--- src/rtl/rat_navigator_pkg.sv ---
// -----------------------------------------------------------------------------
// rat_navigator_pkg
// Shared definitions for the depth-first maze-solving controller: maze size,
// direction encoding, FSM state enum and the neighbour-step helper.
// No ports (package).
// -----------------------------------------------------------------------------
package rat_navigator_pkg;

    localparam int MAZE_DIM = 16;
    localparam int COORD_W  = $clog2(MAZE_DIM);
    localparam int SP_W     = 9;

    typedef logic [1:0] dir_t;

    localparam dir_t DIR_R = 2'b00;  // X+1
    localparam dir_t DIR_D = 2'b01;  // Y+1
    localparam dir_t DIR_L = 2'b10;  // X-1
    localparam dir_t DIR_U = 2'b11;  // Y-1

    typedef enum logic [2:0] {
        ST_IDLE,
        ST_INIT,
        ST_PROBE,
        ST_MOVE,
        ST_POP,
        ST_REPLAY,
        ST_DONE,
        ST_FAIL
    } state_t;

    // Coordinates widened by one bit: bit COORD_W set means the step left
    // the maze (15+1 or 0-1), so out-of-bounds is detected, never wrapped.
    typedef struct packed {
        logic [COORD_W:0] x;
        logic [COORD_W:0] y;
    } coord_ext_t;

    function automatic coord_ext_t step(input logic [COORD_W-1:0] x,
                                        input logic [COORD_W-1:0] y,
                                        input dir_t               dir);
        coord_ext_t c;
        c.x = {1'b0, x};
        c.y = {1'b0, y};
        case (dir)
            DIR_R:   c.x = c.x + 1'b1;
            DIR_D:   c.y = c.y + 1'b1;
            DIR_L:   c.x = c.x - 1'b1;
            default: c.y = c.y - 1'b1;
        endcase
        return c;
    endfunction

    // R<->L and D<->U differ only in the upper bit.
    function automatic dir_t opposite(input dir_t dir);
        return dir ^ 2'b10;
    endfunction

endpackage

--- src/rtl/rat_navigator_if.sv ---
// -----------------------------------------------------------------------------
// rat_navigator_if
// Groups the maze-memory port (X/Y/RD/WR/Din/Dout) and the path stream
// (move_valid/move_dir) of the navigator.
//   master : navigator side (drives address, strobes, write data, path stream)
//   slave  : memory / consumer side (drives Dout)
// -----------------------------------------------------------------------------
interface rat_navigator_if;
    import rat_navigator_pkg::*;

    logic [COORD_W-1:0] X;
    logic [COORD_W-1:0] Y;
    logic               RD;
    logic               WR;
    logic               Din;
    logic               Dout;
    logic               move_valid;
    dir_t               move_dir;

    modport master (
        output X, Y, RD, WR, Din, move_valid, move_dir,
        input  Dout
    );

    modport slave (
        input  X, Y, RD, WR, Din, move_valid, move_dir,
        output Dout
    );

endinterface

--- src/rtl/rat_navigator_path_stack.sv ---
// -----------------------------------------------------------------------------
// rat_navigator_path_stack
// DEPTH x 2-bit direction stack with push/pop and an independent indexed read
// port used to stream the path bottom-to-top.
//   clk, rst   : clock, asynchronous active-low reset (clears sp only)
//   clear      : synchronous empty (sp <= 0)
//   push, push_dir : write push_dir at sp, sp+1
//   pop        : sp-1
//   top_dir    : entry at sp-1
//   sp         : current stack pointer
//   rd_idx, rd_dir : random-access read of entry rd_idx
// -----------------------------------------------------------------------------
module rat_navigator_path_stack
    import rat_navigator_pkg::*;
#(
    parameter int DEPTH = 256
) (
    input  logic            clk,
    input  logic            rst,
    input  logic            clear,
    input  logic            push,
    input  dir_t            push_dir,
    input  logic            pop,
    output dir_t            top_dir,
    output logic [SP_W-1:0] sp,
    input  logic [SP_W-1:0] rd_idx,
    output dir_t            rd_dir
);

    localparam int IDX_W = $clog2(DEPTH);

    dir_t            mem [DEPTH];
    logic [SP_W-1:0] sp_q;

    // NOTE: sequential state uses non-blocking assignments so every register
    // samples pre-edge values regardless of process order.
    always_ff @(posedge clk or negedge rst) begin
        if (!rst) begin
            sp_q <= '0;
        end else if (clear) begin
            sp_q <= '0;
        end else if (push) begin
            sp_q <= sp_q + SP_W'(1);
        end else if (pop) begin
            sp_q <= sp_q - SP_W'(1);
        end
    end

    // NOTE: the storage array has no reset; entries at or above sp are never
    // read, so clearing them would only cost a reset tree on every bit.
    always_ff @(posedge clk) begin
        if (push) begin
            mem[IDX_W'(sp_q)] <= push_dir;
        end
    end

    assign sp      = sp_q;
    assign top_dir = mem[IDX_W'(sp_q - SP_W'(1))];
    assign rd_dir  = (rd_idx < SP_W'(DEPTH)) ? mem[IDX_W'(rd_idx)] : DIR_R;

    // Every push enters a fresh cell, so a full stack cannot be pushed.
    assert property (@(posedge clk) disable iff (!rst)
                     !(push && (sp_q >= SP_W'(DEPTH))));

endmodule

--- src/rtl/rat_navigator.sv ---
// -----------------------------------------------------------------------------
// rat_navigator
// Depth-first maze solver for a 16x16 one-bit maze memory. On start it walks
// from (0,0) to (GOAL_X,GOAL_Y), marks each entered cell visited (writes 1),
// backtracks on dead ends and then streams the recorded moves, one per cycle.
//   clk, rst   : clock, asynchronous active-low reset
//   start      : one-cycle solve request (honoured in IDLE/DONE/FAIL only)
//   bus        : maze memory port + path stream (master side)
//   busy       : solve or replay in progress
//   done, fail : result flags, held until the next start
//   path_len   : number of moves in the found path
// -----------------------------------------------------------------------------
module rat_navigator
    import rat_navigator_pkg::*;
#(
    parameter int GOAL_X = 15,
    parameter int GOAL_Y = 15,
    parameter int DEPTH  = 256
) (
    input  logic            clk,
    input  logic            rst,
    input  logic            start,
    rat_navigator_if.master bus,
    output logic            busy,
    output logic            done,
    output logic            fail,
    output logic [SP_W-1:0] path_len
);

    localparam bit START_IS_GOAL = (GOAL_X == 0) && (GOAL_Y == 0);

    state_t             state_q, state_d;
    logic [COORD_W-1:0] pos_x_q, pos_y_q;
    logic [COORD_W-1:0] addr_x_q, addr_y_q;
    dir_t               d_q;
    logic [SP_W-1:0]    path_len_q;
    logic [SP_W-1:0]    rep_idx_q;

    coord_ext_t         nb, back;
    logic               nb_oob, nb_free, nb_is_goal;
    logic               idle_like, start_accept, last_replay;
    logic [SP_W-1:0]    sp;
    dir_t               top_dir, rd_dir;

    logic [COORD_W-1:0] x_out, y_out;
    logic               rd_out, wr_out, valid_out;
    dir_t               dir_out;

    // ---------------------------------------------------------------- datapath
    assign nb         = step(pos_x_q, pos_y_q, d_q);
    assign back       = step(pos_x_q, pos_y_q, opposite(top_dir));
    assign nb_oob     = nb.x[COORD_W] | nb.y[COORD_W];
    // Dout is only meaningful while RD=1, i.e. for an in-bounds neighbour.
    assign nb_free    = !nb_oob && !bus.Dout;
    assign nb_is_goal = (nb.x == (COORD_W + 1)'(GOAL_X)) && (nb.y == (COORD_W + 1)'(GOAL_Y));

    assign idle_like    = (state_q == ST_IDLE) || (state_q == ST_DONE) || (state_q == ST_FAIL);
    assign start_accept = idle_like && start;
    assign last_replay  = (path_len_q == '0) || (rep_idx_q == path_len_q - SP_W'(1));

    rat_navigator_path_stack #(.DEPTH(DEPTH)) u_path_stack (
        .clk      (clk),
        .rst      (rst),
        .clear    (start_accept),
        .push     (state_q == ST_MOVE),
        .push_dir (d_q),
        .pop      (state_q == ST_POP),
        .top_dir  (top_dir),
        .sp       (sp),
        .rd_idx   (rep_idx_q),
        .rd_dir   (rd_dir)
    );

    always_ff @(posedge clk or negedge rst) begin
        if (!rst) begin
            pos_x_q    <= '0;
            pos_y_q    <= '0;
            d_q        <= DIR_R;
            path_len_q <= '0;
            rep_idx_q  <= '0;
        end else begin
            case (state_q)
                ST_IDLE, ST_DONE, ST_FAIL: begin
                    if (start) begin
                        pos_x_q    <= '0;
                        pos_y_q    <= '0;
                        d_q        <= DIR_R;
                        path_len_q <= '0;
                        rep_idx_q  <= '0;
                    end
                end
                ST_PROBE: begin
                    // d saturates at 3; POP or FAIL follows and resets it.
                    if (!nb_free && (d_q != DIR_U)) begin
                        d_q <= d_q + 2'd1;
                    end
                end
                ST_MOVE: begin
                    pos_x_q <= nb.x[COORD_W-1:0];
                    pos_y_q <= nb.y[COORD_W-1:0];
                    d_q     <= DIR_R;
                    if (nb_is_goal) begin
                        path_len_q <= sp + SP_W'(1);  // includes this push
                    end
                end
                ST_POP: begin
                    pos_x_q <= back.x[COORD_W-1:0];
                    pos_y_q <= back.y[COORD_W-1:0];
                    d_q     <= DIR_R;
                end
                ST_REPLAY: begin
                    rep_idx_q <= rep_idx_q + SP_W'(1);
                end
                default: ;
            endcase
        end
    end

    // Backtracking retraces a step already taken, so it stays inside the maze.
    assert property (@(posedge clk) disable iff (!rst)
                     (state_q == ST_POP) |-> !(back.x[COORD_W] || back.y[COORD_W]));

    // Last driven address, so X/Y hold their value outside memory cycles.
    always_ff @(posedge clk or negedge rst) begin
        if (!rst) begin
            addr_x_q <= '0;
            addr_y_q <= '0;
        end else begin
            addr_x_q <= x_out;
            addr_y_q <= y_out;
        end
    end

    // ------------------------------------------------------------------- FSM
    always_ff @(posedge clk or negedge rst) begin
        if (!rst) begin
            state_q <= ST_IDLE;
        end else begin
            state_q <= state_d;
        end
    end

    // NOTE: every combinational output is given a default before the case so
    // no path leaves it unassigned and no latch is inferred.
    always_comb begin
        state_d = state_q;
        case (state_q)
            ST_IDLE, ST_DONE, ST_FAIL: begin
                if (start) state_d = ST_INIT;
            end
            ST_INIT: begin
                state_d = START_IS_GOAL ? ST_REPLAY : ST_PROBE;
            end
            ST_PROBE: begin
                if (nb_free) begin
                    state_d = ST_MOVE;
                end else if (d_q == DIR_U) begin
                    state_d = (sp == '0) ? ST_FAIL : ST_POP;
                end
            end
            ST_MOVE: begin
                state_d = nb_is_goal ? ST_REPLAY : ST_PROBE;
            end
            ST_POP: begin
                state_d = ST_PROBE;
            end
            ST_REPLAY: begin
                if (last_replay) state_d = ST_DONE;
            end
            default: state_d = ST_IDLE;
        endcase
    end

    always_comb begin
        x_out     = addr_x_q;
        y_out     = addr_y_q;
        rd_out    = 1'b0;
        wr_out    = 1'b0;
        valid_out = 1'b0;
        dir_out   = DIR_R;
        case (state_q)
            ST_INIT: begin
                wr_out = 1'b1;
                x_out  = pos_x_q;
                y_out  = pos_y_q;
            end
            ST_PROBE: begin
                if (!nb_oob) begin
                    rd_out = 1'b1;
                    x_out  = nb.x[COORD_W-1:0];
                    y_out  = nb.y[COORD_W-1:0];
                end
            end
            ST_MOVE: begin
                wr_out = 1'b1;
                x_out  = nb.x[COORD_W-1:0];
                y_out  = nb.y[COORD_W-1:0];
            end
            ST_REPLAY: begin
                // A zero-length path spends one REPLAY cycle with no valid.
                valid_out = (rep_idx_q < path_len_q);
                dir_out   = valid_out ? rd_dir : DIR_R;
            end
            default: ;
        endcase
    end

    assign bus.X          = x_out;
    assign bus.Y          = y_out;
    assign bus.RD         = rd_out;
    assign bus.WR         = wr_out;
    assign bus.Din        = wr_out;
    assign bus.move_valid = valid_out;
    assign bus.move_dir   = dir_out;

    assign busy     = !idle_like;
    assign done     = (state_q == ST_DONE);
    assign fail     = (state_q == ST_FAIL);
    assign path_len = path_len_q;

endmodule

--- src/flat_wrapper.sv ---
// flat-port wrapper written by rule: the top's interface ports become plain ports
module rat_navigator_flat import rat_navigator_pkg::*;
#(
    parameter int GOAL_X = 15,
    parameter int GOAL_Y = 15,
    parameter int DEPTH  = 256
)
  (clk, rst, start, busy, done, fail, path_len, bus_X, bus_Y, bus_RD, bus_WR, bus_Din, bus_move_valid, bus_move_dir, bus_Dout);
  rat_navigator_if bus_i ();
  input  logic clk;
  input  logic rst;
  input  logic start;
  output logic busy;
  output logic done;
  output logic fail;
  output logic [SP_W-1:0] path_len;
  output wire logic [$bits(bus_i.X)-1:0] bus_X;
  output wire logic [$bits(bus_i.Y)-1:0] bus_Y;
  output wire logic [$bits(bus_i.RD)-1:0] bus_RD;
  output wire logic [$bits(bus_i.WR)-1:0] bus_WR;
  output wire logic [$bits(bus_i.Din)-1:0] bus_Din;
  output wire logic [$bits(bus_i.move_valid)-1:0] bus_move_valid;
  output wire logic [$bits(bus_i.move_dir)-1:0] bus_move_dir;
  input wire logic [$bits(bus_i.Dout)-1:0] bus_Dout;
  assign bus_X = bus_i.X;
  assign bus_Y = bus_i.Y;
  assign bus_RD = bus_i.RD;
  assign bus_WR = bus_i.WR;
  assign bus_Din = bus_i.Din;
  assign bus_move_valid = bus_i.move_valid;
  assign bus_move_dir = bus_i.move_dir;
  assign bus_i.Dout = bus_Dout;
  rat_navigator #(.GOAL_X(GOAL_X), .GOAL_Y(GOAL_Y), .DEPTH(DEPTH)) u_core (.clk(clk), .rst(rst), .start(start), .bus(bus_i), .busy(busy), .done(done), .fail(fail), .path_len(path_len));
endmodule
--- config.mk ---
export PLATFORM = asap7
export DESIGN_NAME = rat_navigator_flat
export DESIGN_NICKNAME = d
export VERILOG_FILES = /design/src/rtl/rat_navigator_pkg.sv /design/src/rtl/rat_navigator_if.sv /design/src/rtl/rat_navigator_path_stack.sv /design/src/rtl/rat_navigator.sv /design/src/flat_wrapper.sv
export SDC_FILE = /design/constraint.sdc
export NUM_CORES = 1
export LEC_CHECK = 0
export CAP_MARGIN = 30
export CORE_MARGIN = 0.5
export CORE_UTILIZATION = 64
export CORNER = WC
export CTS_CLUSTER_DIAMETER = 15
export DETAILED_ROUTE_END_ITERATION = 10
export DONT_BUFFER_PORTS = 1
export PLACE_DENSITY = 0.82
export SYNTH_ARGS = -nofsm -noshare
export SYNTH_HDL_FRONTEND = slang
export SYNTH_HIERARCHICAL = 1
export SYNTH_MINIMUM_KEEP_SIZE = 0
export SYNTH_SLANG_ARGS = --single-unit
--- constraint.sdc ---
# times in ps, capacitances in fF
create_clock -name clk -period 980 [get_ports clk]
set_input_delay 49 -clock clk [delete_from_list [all_inputs] [get_ports clk]]
set_output_delay 49 -clock clk [all_outputs]
set_load 1 [all_outputs]
# Yosys cells after proc, flatten, opt, wreduce, memory -nomap -nowiden
# Memories as Yosys holds them, arrays and structs flattened.
# Cells that the tools add are included.
# word_totals
memories	1
mem_bits_rw	512
inputBits	4
reg_bits	48
# mem_list
memory	depth	word_bits	read_ports	rd_ports_with_merged_regs	wr	line	source
u_core.u_path_stack.mem	256	2	2	0	1	rat_navigator_path_stack.sv:32	dir_t mem [DEPTH];
# classes
magnitude_cmp	2
mux	37
reduce_logical	33
eq_ne	23
addsub	9
bitwise_logic	2
# ops
operator	n
one-hot mux 4 bit (3 select lines)	4
two-way mux 9 bit	5
one-hot mux 9 bit (2 select lines)	2
one-hot mux 5 bit (2 select lines)	2
adder 9 x 1 -> 9 bit (second input constant)	2
logical NOT 9 bit	2
subtractor 9 x 1 -> 9 bit (second input constant)	2
one-hot mux 4 bit (2 select lines)	2
two-way mux 3 bit	5
one-hot mux 3 bit (5 select lines)	1
AND reduction 3 bit	5
equality test 3 bit (second input constant)	4
two-way mux 2 bit	6
two-way mux 4 bit	3
adder 4 x 1 -> 5 bit (second input constant)	2
equality test 5 x 4 -> 1 bit (second input constant)	2
OR reduction 2 bit	5
subtractor 4 x 1 -> 5 bit (second input constant)	2
equality test 9 bit	1
< comparator 9 bit	1
< comparator 9 bit (second input constant)	1
nonzero test 3 bit	3
equality test 2 bit (second input constant)	3
equality test 3 x 2 -> 1 bit (second input constant)	2
other kinds (18)	39

# Longest topological paths before layout
# Gate-level depths: netlist of run 1.
# depth
ltp_word	10
mapped_depth	18

# By module
# Netlist of run 1, hierarchy kept.
# by_module_without_submodules
mod	seq_area_each_um2	area_per_inst_um2	cells_each	instances
rat_navigator_path_stack	152.711	468.324	4101	1
rat_navigator	14.784	51.482	405	1

# Least setup slack after synthesis of run 1
# No wires, ideal clock.
# synth_path
kind	flip-flop to flip-flop
start	reg u_core.u_path_stack.sp_q[2] (netlist: u_core/u_path_stack/sp[2])
end	reg u_core.pos_y_q[3]
slack_ps	160.3
path_stages_with_launch	17
t_arrival_ps	785.6
period_less_slack_ps	819.7
path_cell_list	DFFASRHQNx1 BUFx2 AND3x1 XNOR2x2 AND2x2 BUFx2 AO33x2 OR3x1 AO21x1 AND4x1 AO21x1 NAND2x1 AND3x1 AO32x1 XNOR2x2 AO221x1 OA21x2
# synth_via
elab_cells_between_ends	11
cone_classes	add/sub: 1; eq/ne: 3; mux: 2; bitwise: 1; reduce/logical: 3; memory: 1
# synth_rtl
item	line	source
from (decl)	rat_navigator_path_stack.sv:33	logic [SP_W-1:0] sp_q;
from (signal assigned)	rat_navigator_path_stack.sv:43	sp_q <= sp_q + SP_W'(1);
from (signal assigned)	rat_navigator_path_stack.sv:45	sp_q <= sp_q - SP_W'(1);
subtractor 9 x 1 -> 9 bit *	rat_navigator_path_stack.sv:58	assign top_dir = mem[IDX_W'(sp_q - SP_W'(1))];
memory read (256 x 2 bit) *	n/a	
via u_core.top_dir[0]	rat_navigator.sv:43	dir_t top_dir, rd_dir;
equality test 2 bit or logical NOT 2 bit (tied branches)	rat_navigator_pkg.sv:44	case (dir)
OR reduction 2 bit (no line)	n/a	
one-hot mux 4 bit (2 select lines) or != test 2 bit (tied branches)	n/a	
one-hot mux 4 bit (3 select lines) or AND reduction 3 bit (tied branches)	n/a	
to (signal assigned)	rat_navigator.sv:100	pos_y_q <= nb.y[COORD_W-1:0];
to (signal assigned)	rat_navigator.sv:108	pos_y_q <= back.y[COORD_W-1:0];
to (decl)	rat_navigator.sv:33	logic [COORD_W-1:0] pos_x_q, pos_y_q;
# The timed path passes the listed nets; every way through them passes the cells marked *.
# A chain may end at the register's enable or synchronous reset.

# Worst setup path after layout of run 1
# layout_path
start	reg u_core.u_path_stack.sp_q[1] (netlist: u_core/u_path_stack/sp[1])
end	reg u_core.pos_y_q[3]
# Same word-level chain as after synthesis.

==> results of run 1 <==
-- what timing repair did --
item | CTS | global route
endpoints found under the setup margin | 1 | 3
hold buffers | 11 | 0
cloned | 0 | 1
setup buffers | 0 | 5
hold endpoints to repair | 58 | 0
-- layout make-up --
type / count / area share [%]
Timing Repair inverter: 1 / 0.0111
Tap cell: 263 / 1.46
Sequential cell: 560 / 31.9
Clock inverter: 10 / 0.217
Clock buffer: 52 / 2.59
Inverter: 413 / 3.54
Tie cell: 48 / 0.400
Multi-Input combinational cell: 3113 / 57.4
Timing Repair Buffer: 136 / 2.47
-- routing by layer --
layer  share of wire [%]  track usage (%)  routed length (microns)
M3                    48             35.5                     6260
M2                    33             41.3                     4220
M6                 0.015                0                        2
M5                   2.8             3.28                      357
M4                    16             4.84                     2080
M7                     0                0                        0
-- report_power, final --
group,switching [W],internal (W),leakage (nW)
combinational,0.000813,0.000680,4840
clock,0.000198,0.000231,307
sequential,0.0000540,0.000603,1520
total,0.00107,0.00151,6670
-- metrics by stage --
step / utilization, % / power [W] / instances / setup slack, ps / hold slack [ps]
detailed placement: 63.0 / 0.00213 / 4517 / 30.0 / 21.8
global route: 65.1 / 0.00264 / 4596 / 2.70 / 1.30
finish: 65.1 / 0.00259 / 4596 / 6.24 / 6.36
global placement: 63.0 / 0.00212 / 4517 / 41.0 / 22.2
CTS: 65.0 / 0.00254 / 4590 / 0.629 / 1.61
floorplan: - / 0.00194 / 4552 / 160 / 20.8
-- registers in the layout, summed over array words and instances (netlist names) --
name                     cells
u_core/addr_x_q              4
u_core/path_len              9
u_core/state_q               3
u_core/pos_x_q               4
u_core/u_path_stack/sp       9
u_core/rep_idx_q             9
u_core/d_q                   2
u_core/pos_y_q               4
u_core/u_path_stack/mem    512
u_core/addr_y_q              4
-- worst paths after layout --
path | start | end | slack, ps | cells after the start
worst min-delay path | start | u_core/u_path_stack/sp[7] | 6 | 4
worst max-delay path | u_core/u_path_stack/sp[1] | u_core/pos_y_q[3] | 6 | 16
worst max register to register | u_core/u_path_stack/sp[1] | u_core/pos_y_q[3] | 6 | 16
max in group asynchronous | rst | u_core/u_path_stack/sp[0] | 907 | 5
min in group asynchronous | rst | u_core/rep_idx_q[6] | 24 | 5
worst min register to register | u_core/u_path_stack/mem[84][1] | u_core/u_path_stack/mem[84][1] | 88 | 1
-- Yosys cell counts, types with 20 or more instances --
library cell / number
AND2x2: 92
AND3x1: 387
AND4x1: 20
AO21x1: 599
AO32x1: 30
AOI21x1: 28
BUFx2: 344
BUFx3: 57
DFFASRHQNx1: 48
DFFHQNx1: 512
INVx1: 409
NAND2x1: 805
NOR2x1: 144
OA211x2: 426
OA21x2: 205
OAI21x1: 22
OR2x2: 23
OR3x1: 154
XNOR2x2: 37
-- cell families after synthesis --
group                      count (synthesis)  synth area share [%]
AOI/OAI and AO/OA                       1407                  28.3
xor gates and xnor gates                  48                  1.48
adders and majority gates                  1                0.0252
buffers and inverters                    831                  9.76
DFF                                      560                  32.2
other                                      2                0.0168
and+or+nand+nor                         1657                  28.1
-- worst max-delay path: cells and delay by family (launching register included) --
kind                   cells  cell delay (ps)
XOR/XNOR                   1               35
AND/OR/NAND/NOR            6              253
AO/OA/AOI/OAI              7              343
flip-flops                 1              119
buffers and inverters      2              136
==> results.md, run 1 <==
Status:
- The flow ran to the end, and the final reports show no timing, DRC or antenna violations.

Setup path:
- STA classifies the critical path startpoint as a flop.
- On the worst path, the slowest cell contributes a delay of 119 ps.
- The category of the critical setup timing path is flop to flop.
- The type of destination of the critical path is a flop.
- The library cell contributing the largest single delay on the critical path is DFFASRHQNx1.
- For the worst setup path, the data required time is 1082 ps.
- Walking the worst path, the cells encountered are BUFx10 > BUFx10 > NAND2x1 > OA211x2 > OR3x1 > AO33x2 > OR3x1 > AO21x1 > AND4x1 > AO21x1 > NAND2x1 > AND3x1 > AO32x1 > XNOR2x2 > AO221x1 > OA21x2.
- The arrival time of data at the critical path endpoint is 1075 ps.
- The top fanout value on the critical path is 62.

Synth:
- Of the post-synthesis cell area, the dominant cell type holds 28.7%.
- The dominant synthesized flop cell is DFFHQNx1.
- The dominant cell type by area after synthesis is DFFHQNx1.
- After synthesis the netlist holds a flip-flop and latch count of 560.
- The gate count of the mapped netlist is 4506.
- The sequential fraction of the synthesis area is 32.2%.
- In this run, distinct cell masters in the synthesized netlist total 50.
- Dividing the synthesized area by the synthesized cell count gives 0.115 sq um.
- The area of the mapped netlist is 520 sq um.
- The count of warnings emitted by yosys is 34.
- Of all flip-flops after synthesis, the portion carrying an async set or reset was 8.57%.
- Sorting the synthesized cells by area gives the leading types as DFFHQNx1 29%, NAND2x1 14%, AO21x1 10%, OA211x2 9.6%, AND3x1 6.5%.

Die:
- During I/O placement, the number of pins put on the boundary was 30.
- The die area is 870 sq um.
- The area of the core is 807 sq um.
- The row count is 105.
- The starting density of the core is 64.4%.
- The die height is 29.5 microns.
- The die is 29.5 microns wide.

Detailed routing:
- Dividing the detail-routed wire length by the instance count gives 2.81 microns.
- The final layout contains routed wiring with a total length of 12900 microns.
- The count of nets left with antenna violations once routing finished came out at 0.
- In this run, the number of DRC markers left after iteration 0 of detailed routing was 1130.
- The via-per-instance ratio is 8.86.
- The first detailed-routing pass took 8 iterations.
- Detailed routing inserted a total of 40700 vias.
- The count of unresolved DRC violations after routing is 0.

Layout:
- The post-synthesis to final-layout area growth is 1.02%.
- In the final layout, the share of cells above drive strength 1 is 24.8%.
- The finished layout cell area is 525 sq um.
- The net count of the finished layout is 4312.
- The total inserted antenna cells is 0.
- The area of the multi-input gates is 302 sq um.
- The most frequent standard cell in the layout excluding fill and tap cells is NAND2x1.
- The library cells used most frequently in the layout, excluding fill and tap cells, are 805 x NAND2x1, 599 x AO21x1, 512 x DFFHQNx1.
- The flip-flop and latch area is 167 sq um.
- The count of fill cells added during filler insertion is 4417.

Clocking:
- After clock tree synthesis, the clock-pin slew on the worst setup and hold paths is 23 ps.
- The number of H-tree levels is 2.
- The later-pin clock latency in the skew report is 137 ps.
- No sink is reached through more buffers than the 3 on the longest clock path.
- Clock tree synthesis inserted a total of 35 buffers.
- Clock tree synthesis selected as its root buffer the cell BUFx8.
- Clock tree synthesis found a total of 560 sinks.
- The CTS tree is built.

STA:
- The clock period could shrink to 974 ps.
- After routing, the total negative slack on setup checks comes to 0 ps.
- The final-report max-slew violation count is 0.
- Setup repair after global routing left no endpoint under its margin.
- The number of hold violations in the final report is 0.
- Derived from the worst setup path, the maximum achievable clock frequency is 1030 MHz.
- The final count of negative-setup-slack endpoints is 0.
- Dividing the final minimum period by the clock period gives 99.4%.
- For the pin with the worst max-slew slack, the measured transition is 270 ps.
- The worst-case headroom to the max-slew limit is 15.5%.
- The clock arrives with 13.9 ps of skew.

Power:
- The power per cell area is 4920 mW/mm^2.
- The maximum resistive drop on vdd is 0.00281 V.
- For this design the static power due to leakage is 6670 nW.

Place:
- The port buffer count is 0.
- The placed wire-length estimate is 8380 microns.
- After detailed placement, the total cell area comes to 509 sq um.
- Routability-driven placement finished with a final weighted congestion of 0.604.

Global routing:
- The number of global-route vias before repair is 34200.
- Global routing finished with a remaining overflow of 0.
- The global-route wire length before repair is 19100 microns.
- Entering global routing, the biggest net connects 99 pins.
- In the global route stage, overall resource usage came out at 17.4%.

Flow run:
- Max-cap violations in this run came to 0.

Min path:
- The min-delay analysis places its worst path in the category primary input to flop.
No activity file was read; power rests on OpenSTA's default activity.
==> inputs of run 2 (changes only) <==
--- a/config.mk
+++ b/config.mk
@@ -7,12 +7,12 @@
 export LEC_CHECK = 0
 export CAP_MARGIN = 30
 export CORE_MARGIN = 0.5
-export CORE_UTILIZATION = 64
+export CORE_UTILIZATION = 29
 export CORNER = WC
 export CTS_CLUSTER_DIAMETER = 15
 export DETAILED_ROUTE_END_ITERATION = 10
 export DONT_BUFFER_PORTS = 1
-export PLACE_DENSITY = 0.82
+export PLACE_DENSITY = 0.45
 export SYNTH_ARGS = -nofsm -noshare
 export SYNTH_HDL_FRONTEND = slang
 export SYNTH_HIERARCHICAL = 1
==> run 2 against run 1 <==
Fmax about the same; core utilization down 35 points; sequential cell count stayed put; power grew 4.8%; clock-buffer cell count rose by 8; worst setup slack better by 0.18 ps; first-iteration DRC count is 9.9% lower; sequential share of layout area down 0.49 points; global-route usage decreased by 7.7 points; critical path type unchanged; critical endpoint unchanged; largest cell class unchanged; largest power group unchanged.
==> results.md, run 2 (synthesis results as in run 1) <==
Die:
- The number of primary I/O pins is 30 (unchanged).
- The starting density of the core is 29.2% (was 64.4%).
- The die height is 43.3 microns (was 29.5 microns).
- The die area is 0.00188 sq mm (was 870 sq um).
- The area of the core is 0.00178 sq mm (was 807 sq um).
- The horizontal die dimension is 43.3 microns (was 29.5 microns).
- The row count is 156 (was 105).

Status:
- Status: complete, no violations (unchanged).

Clocking:
- The CTS tree was built (unchanged).
- The number of H-tree levels is 2 (unchanged).
- The clock slew at the register clock pins of the worst setup and hold paths is 24 ps (was 23 ps).
- The maximum buffer depth of the clock tree is 3 (unchanged).
- The total CTS buffers was 39 (was 35).
- The clock root buffer was BUFx8 (unchanged).
- The later-pin clock latency in the skew report is 142 ps (was 137 ps).
- The sink count of the clock tree is 560 (unchanged).

Detailed routing:
- The overall routed net length came to 15900 microns (was 12900 microns).
- The antenna violation net count after detailed routing came to 0 (unchanged).
- The number of iterations in the first detailed-routing pass was 4 (was 8).
- The via-per-instance ratio is 8.50 (was 8.86).
- The wire length per cell after detailed routing is 3.36 microns (was 2.81 microns).
- The count of unresolved DRC violations after routing was 0 (unchanged).
- The total number of vias is 40400 (was 40700).
- The starting DRC count in detailed routing came to 1018 (was 1130).

Power:
- The sequential fraction of design power was 24.3% (was 25.5%).
- The power per cell area came to 5080 mW/mm^2 (was 4920 mW/mm^2).
- The internal power came to 0.00157 W (was 0.00151 W).
- The combinational group share of total power came to 57.5% (was 57.9%).
- The net switching power is 0.00113 W (was 0.00107 W).
- The net switching share of the total power is 41.7% (was 41.2%).
- The proportion of power drawn by the clock network is 18.2% (was 16.6%).
- The maximum resistive drop on vdd is 0.00222 V (was 0.00281 V).
- The leakage power total came to 6780 nW (was 6670 nW).

Setup path:
- The kind of cell adding the most delay to the critical path was simple AND/OR/NAND/NOR gates (was compound AO/OA/AOI/OAI gates).
- The type of destination of the critical path is a flop (unchanged).
- Counting stages on the worst path, the most repeated cell is OR3x1.
- The arrival time of data at the critical path endpoint was 1076 ps (was 1075 ps).
- The category of the critical setup timing path is flop to flop (unchanged).
- The combined buffer and inverter count along the critical path is 2 (unchanged).
- The critical path data required time was 1082 ps (about the same).
- The category of the worst setup path launch point is a flop (unchanged).
- Crit path cell chain: BUFx6f > BUFx6f > NAND2x1 > OA211x2 > OR3x1 > AO33x2 > OR3x1 > AND4x1 > OR3x1 > NAND2x1 > AND3x1 > AO32x1 > XNOR2x2 > AO221x1 > OA21x2 (was BUFx10 > BUFx10 > NAND2x1 > OA211x2 > OR3x1 > AO33x2 > OR3x1 > AO21x1 > AND4x1 > AO21x1 > NAND2x1 > AND3x1 > AO32x1 > XNOR2x2 > AO221x1 > OA21x2).
- The highest cell delay on the worst timing path came to 119 ps (about the same).
- The launch point of the worst path is u_core/u_path_stack/sp[1] (unchanged).
- The library cell contributing the largest single delay on the critical path is DFFASRHQNx1 (unchanged).
- The origin of the critical flop-to-flop path is u_core/u_path_stack/sp[1] (unchanged).
- The top fanout value on the critical path was 52 (was 62).

Layout:
- The most frequent standard cell in the layout excluding fill and tap cells is NAND2x1 (unchanged).
- Commonest cells after routing, fill and taps aside: 805 x NAND2x1, 599 x AO21x1, 512 x DFFHQNx1 (unchanged).
- The top register by number of flip-flops is u_core/u_path_stack/mem (unchanged).
- The total inserted antenna cells is 0 (unchanged).
- The post-synthesis to final-layout area growth is 2.58% (was 1.02%).
- The fraction of layout instances using a drive strength above 1 is 25.2% (was 24.8%).
- The number of flip-flops under the largest register name came to 512 (unchanged).
- The number of nets at the end of the flow is 4329 (was 4312).

Flow run:
- The number of max-cap violations is 0 (unchanged).

Global routing:
- The total congestion overflow after global routing is 0 (unchanged).
- The maximum number of pins on one net before global-route repair is 95 (was 99).
- The aggregate global-route resource usage is 9.73% (was 17.4%).
- The number of global-route vias before repair is 34000 (was 34200).
- The global-route wire length before repair is 22300 microns (was 19100 microns).

STA:
- The maximum clock frequency came to 1030 MHz (about the same).
- The post-route fraction of the period consumed by the critical path is 99.3% (was 99.4%).
- The final count of negative-setup-slack endpoints is 0 (unchanged).
- The worst hold margin is 17.2 ps (was 6.36 ps).
- The number of hold violations in the final report came to 0 (unchanged).
- The clock period minus final worst setup slack came to 974 ps (about the same).
- The final clock skew was 14.4 ps (was 13.9 ps).
- The sum of negative setup slack was 0 ps (unchanged).
- The worst-case headroom to the max-slew limit is 17.4% (was 15.5%).
- The final-report max-slew violation count came to 0 (unchanged).
- Setup repair after global routing missed its margin: true (was false).
- The worst-margin pin slew is 264 ps (was 270 ps).

Place:
- The port buffer count is 0 (unchanged).
- The placed wire-length estimate is 10200 microns (was 8380 microns).
- The placer's final routability congestion estimate came to 0.567 (was 0.604).

Min path:
- The worst min-delay path class is primary input to async pin (was primary input to flop).
==> run 2: changes by cell type in the layout (fill, tap and decap cells not counted), sizes merged <==
cell	delta
BUF	+21
INV	+1
==> run 2: cell type report <==
cell class	count	area (sq um)
clock buffers	60	16.4
clock inverters	11	1.05
fillers	8415	1250
inverters	413	18.6
multi-input cells	3113	302
flip-flops and latches	560	167
well taps	391	11.4
tie cells	48	2.10
repair buffers	149	14.5
repair inverters	1	0.0583
==> run 2: path summary, 6_finish.rpt <==
| path | end | slack (ps) | cells after the start |
|---|---|---|---|
| max in group asynchronous | u_core/u_path_stack/sp[5] | 911 | 5 |
| worst max register to register | u_core/pos_y_q[3] | 6 | 15 |
| worst max-delay path | u_core/pos_y_q[3] | 6 | 15 |
| min in group clk | u_core/pos_y_q[1] | 17 | 5 |
| worst min-delay path | u_core/pos_x_q[0] | 17 | 5 |
| worst min register to register | u_core/u_path_stack/mem[148][0] | 87 | 1 |
==> run 2: repair_timing <==
action	4_1_cts	5_1_grt
gates cloned	0	1
setup endpoints to repair	2	4
setup buffers	0	5
hold buffers	15	0
hold endpoints to repair	62	0
==> run 2: power groups by stage <==
stage               Clock, W  Combinational (W)  Sequential [W]
floorplan                  0            0.00128        0.000658
global placement           0            0.00154        0.000677
detailed placement         0            0.00154        0.000676
CTS                 0.000499            0.00155        0.000659
global route        0.000517            0.00162        0.000661
finish              0.000492            0.00156        0.000658
==> run 2: per-layer routing <==
| metal | global-route usage [%] | wire length [microns] | up-vias |
|---|---|---|---|
| M1 | - | - | 15000 |
| M2 | 24.2 | 6920 | 23300 |
| M3 | 19.9 | 7730 | 1857 |
| M4 | 1.67 | 1010 | 152 |
| M5 | 1.34 | 271 | 0 |
| M6 | 0 | 0 | 0 |
| M7 | 0 | 0 | - |
==> run 2: tightest hold or removal path, cell delays in order <==
cell and delay [ps]:
BUFx2 19, BUFx2 23, BUFx2 24, BUFx8 29, BUFx8 58
==> run 2: metrics by stage <==
stage / util, % / area, sq um / instances / total power [W] / worst slack (ps)
after global routing: 29.9 / 533 / 4746 / 0.00280 / -3.81
after CTS: 29.9 / 532 / 4740 / 0.00271 / 0.540
final: 29.9 / 533 / 4746 / 0.00271 / 6.41
after floorplan: - / 522 / 4552 / 0.00194 / 160
after global placement: 28.8 / 513 / 4654 / 0.00222 / 29.7
after detailed placement: 28.8 / 513 / 4654 / 0.00221 / 25.3
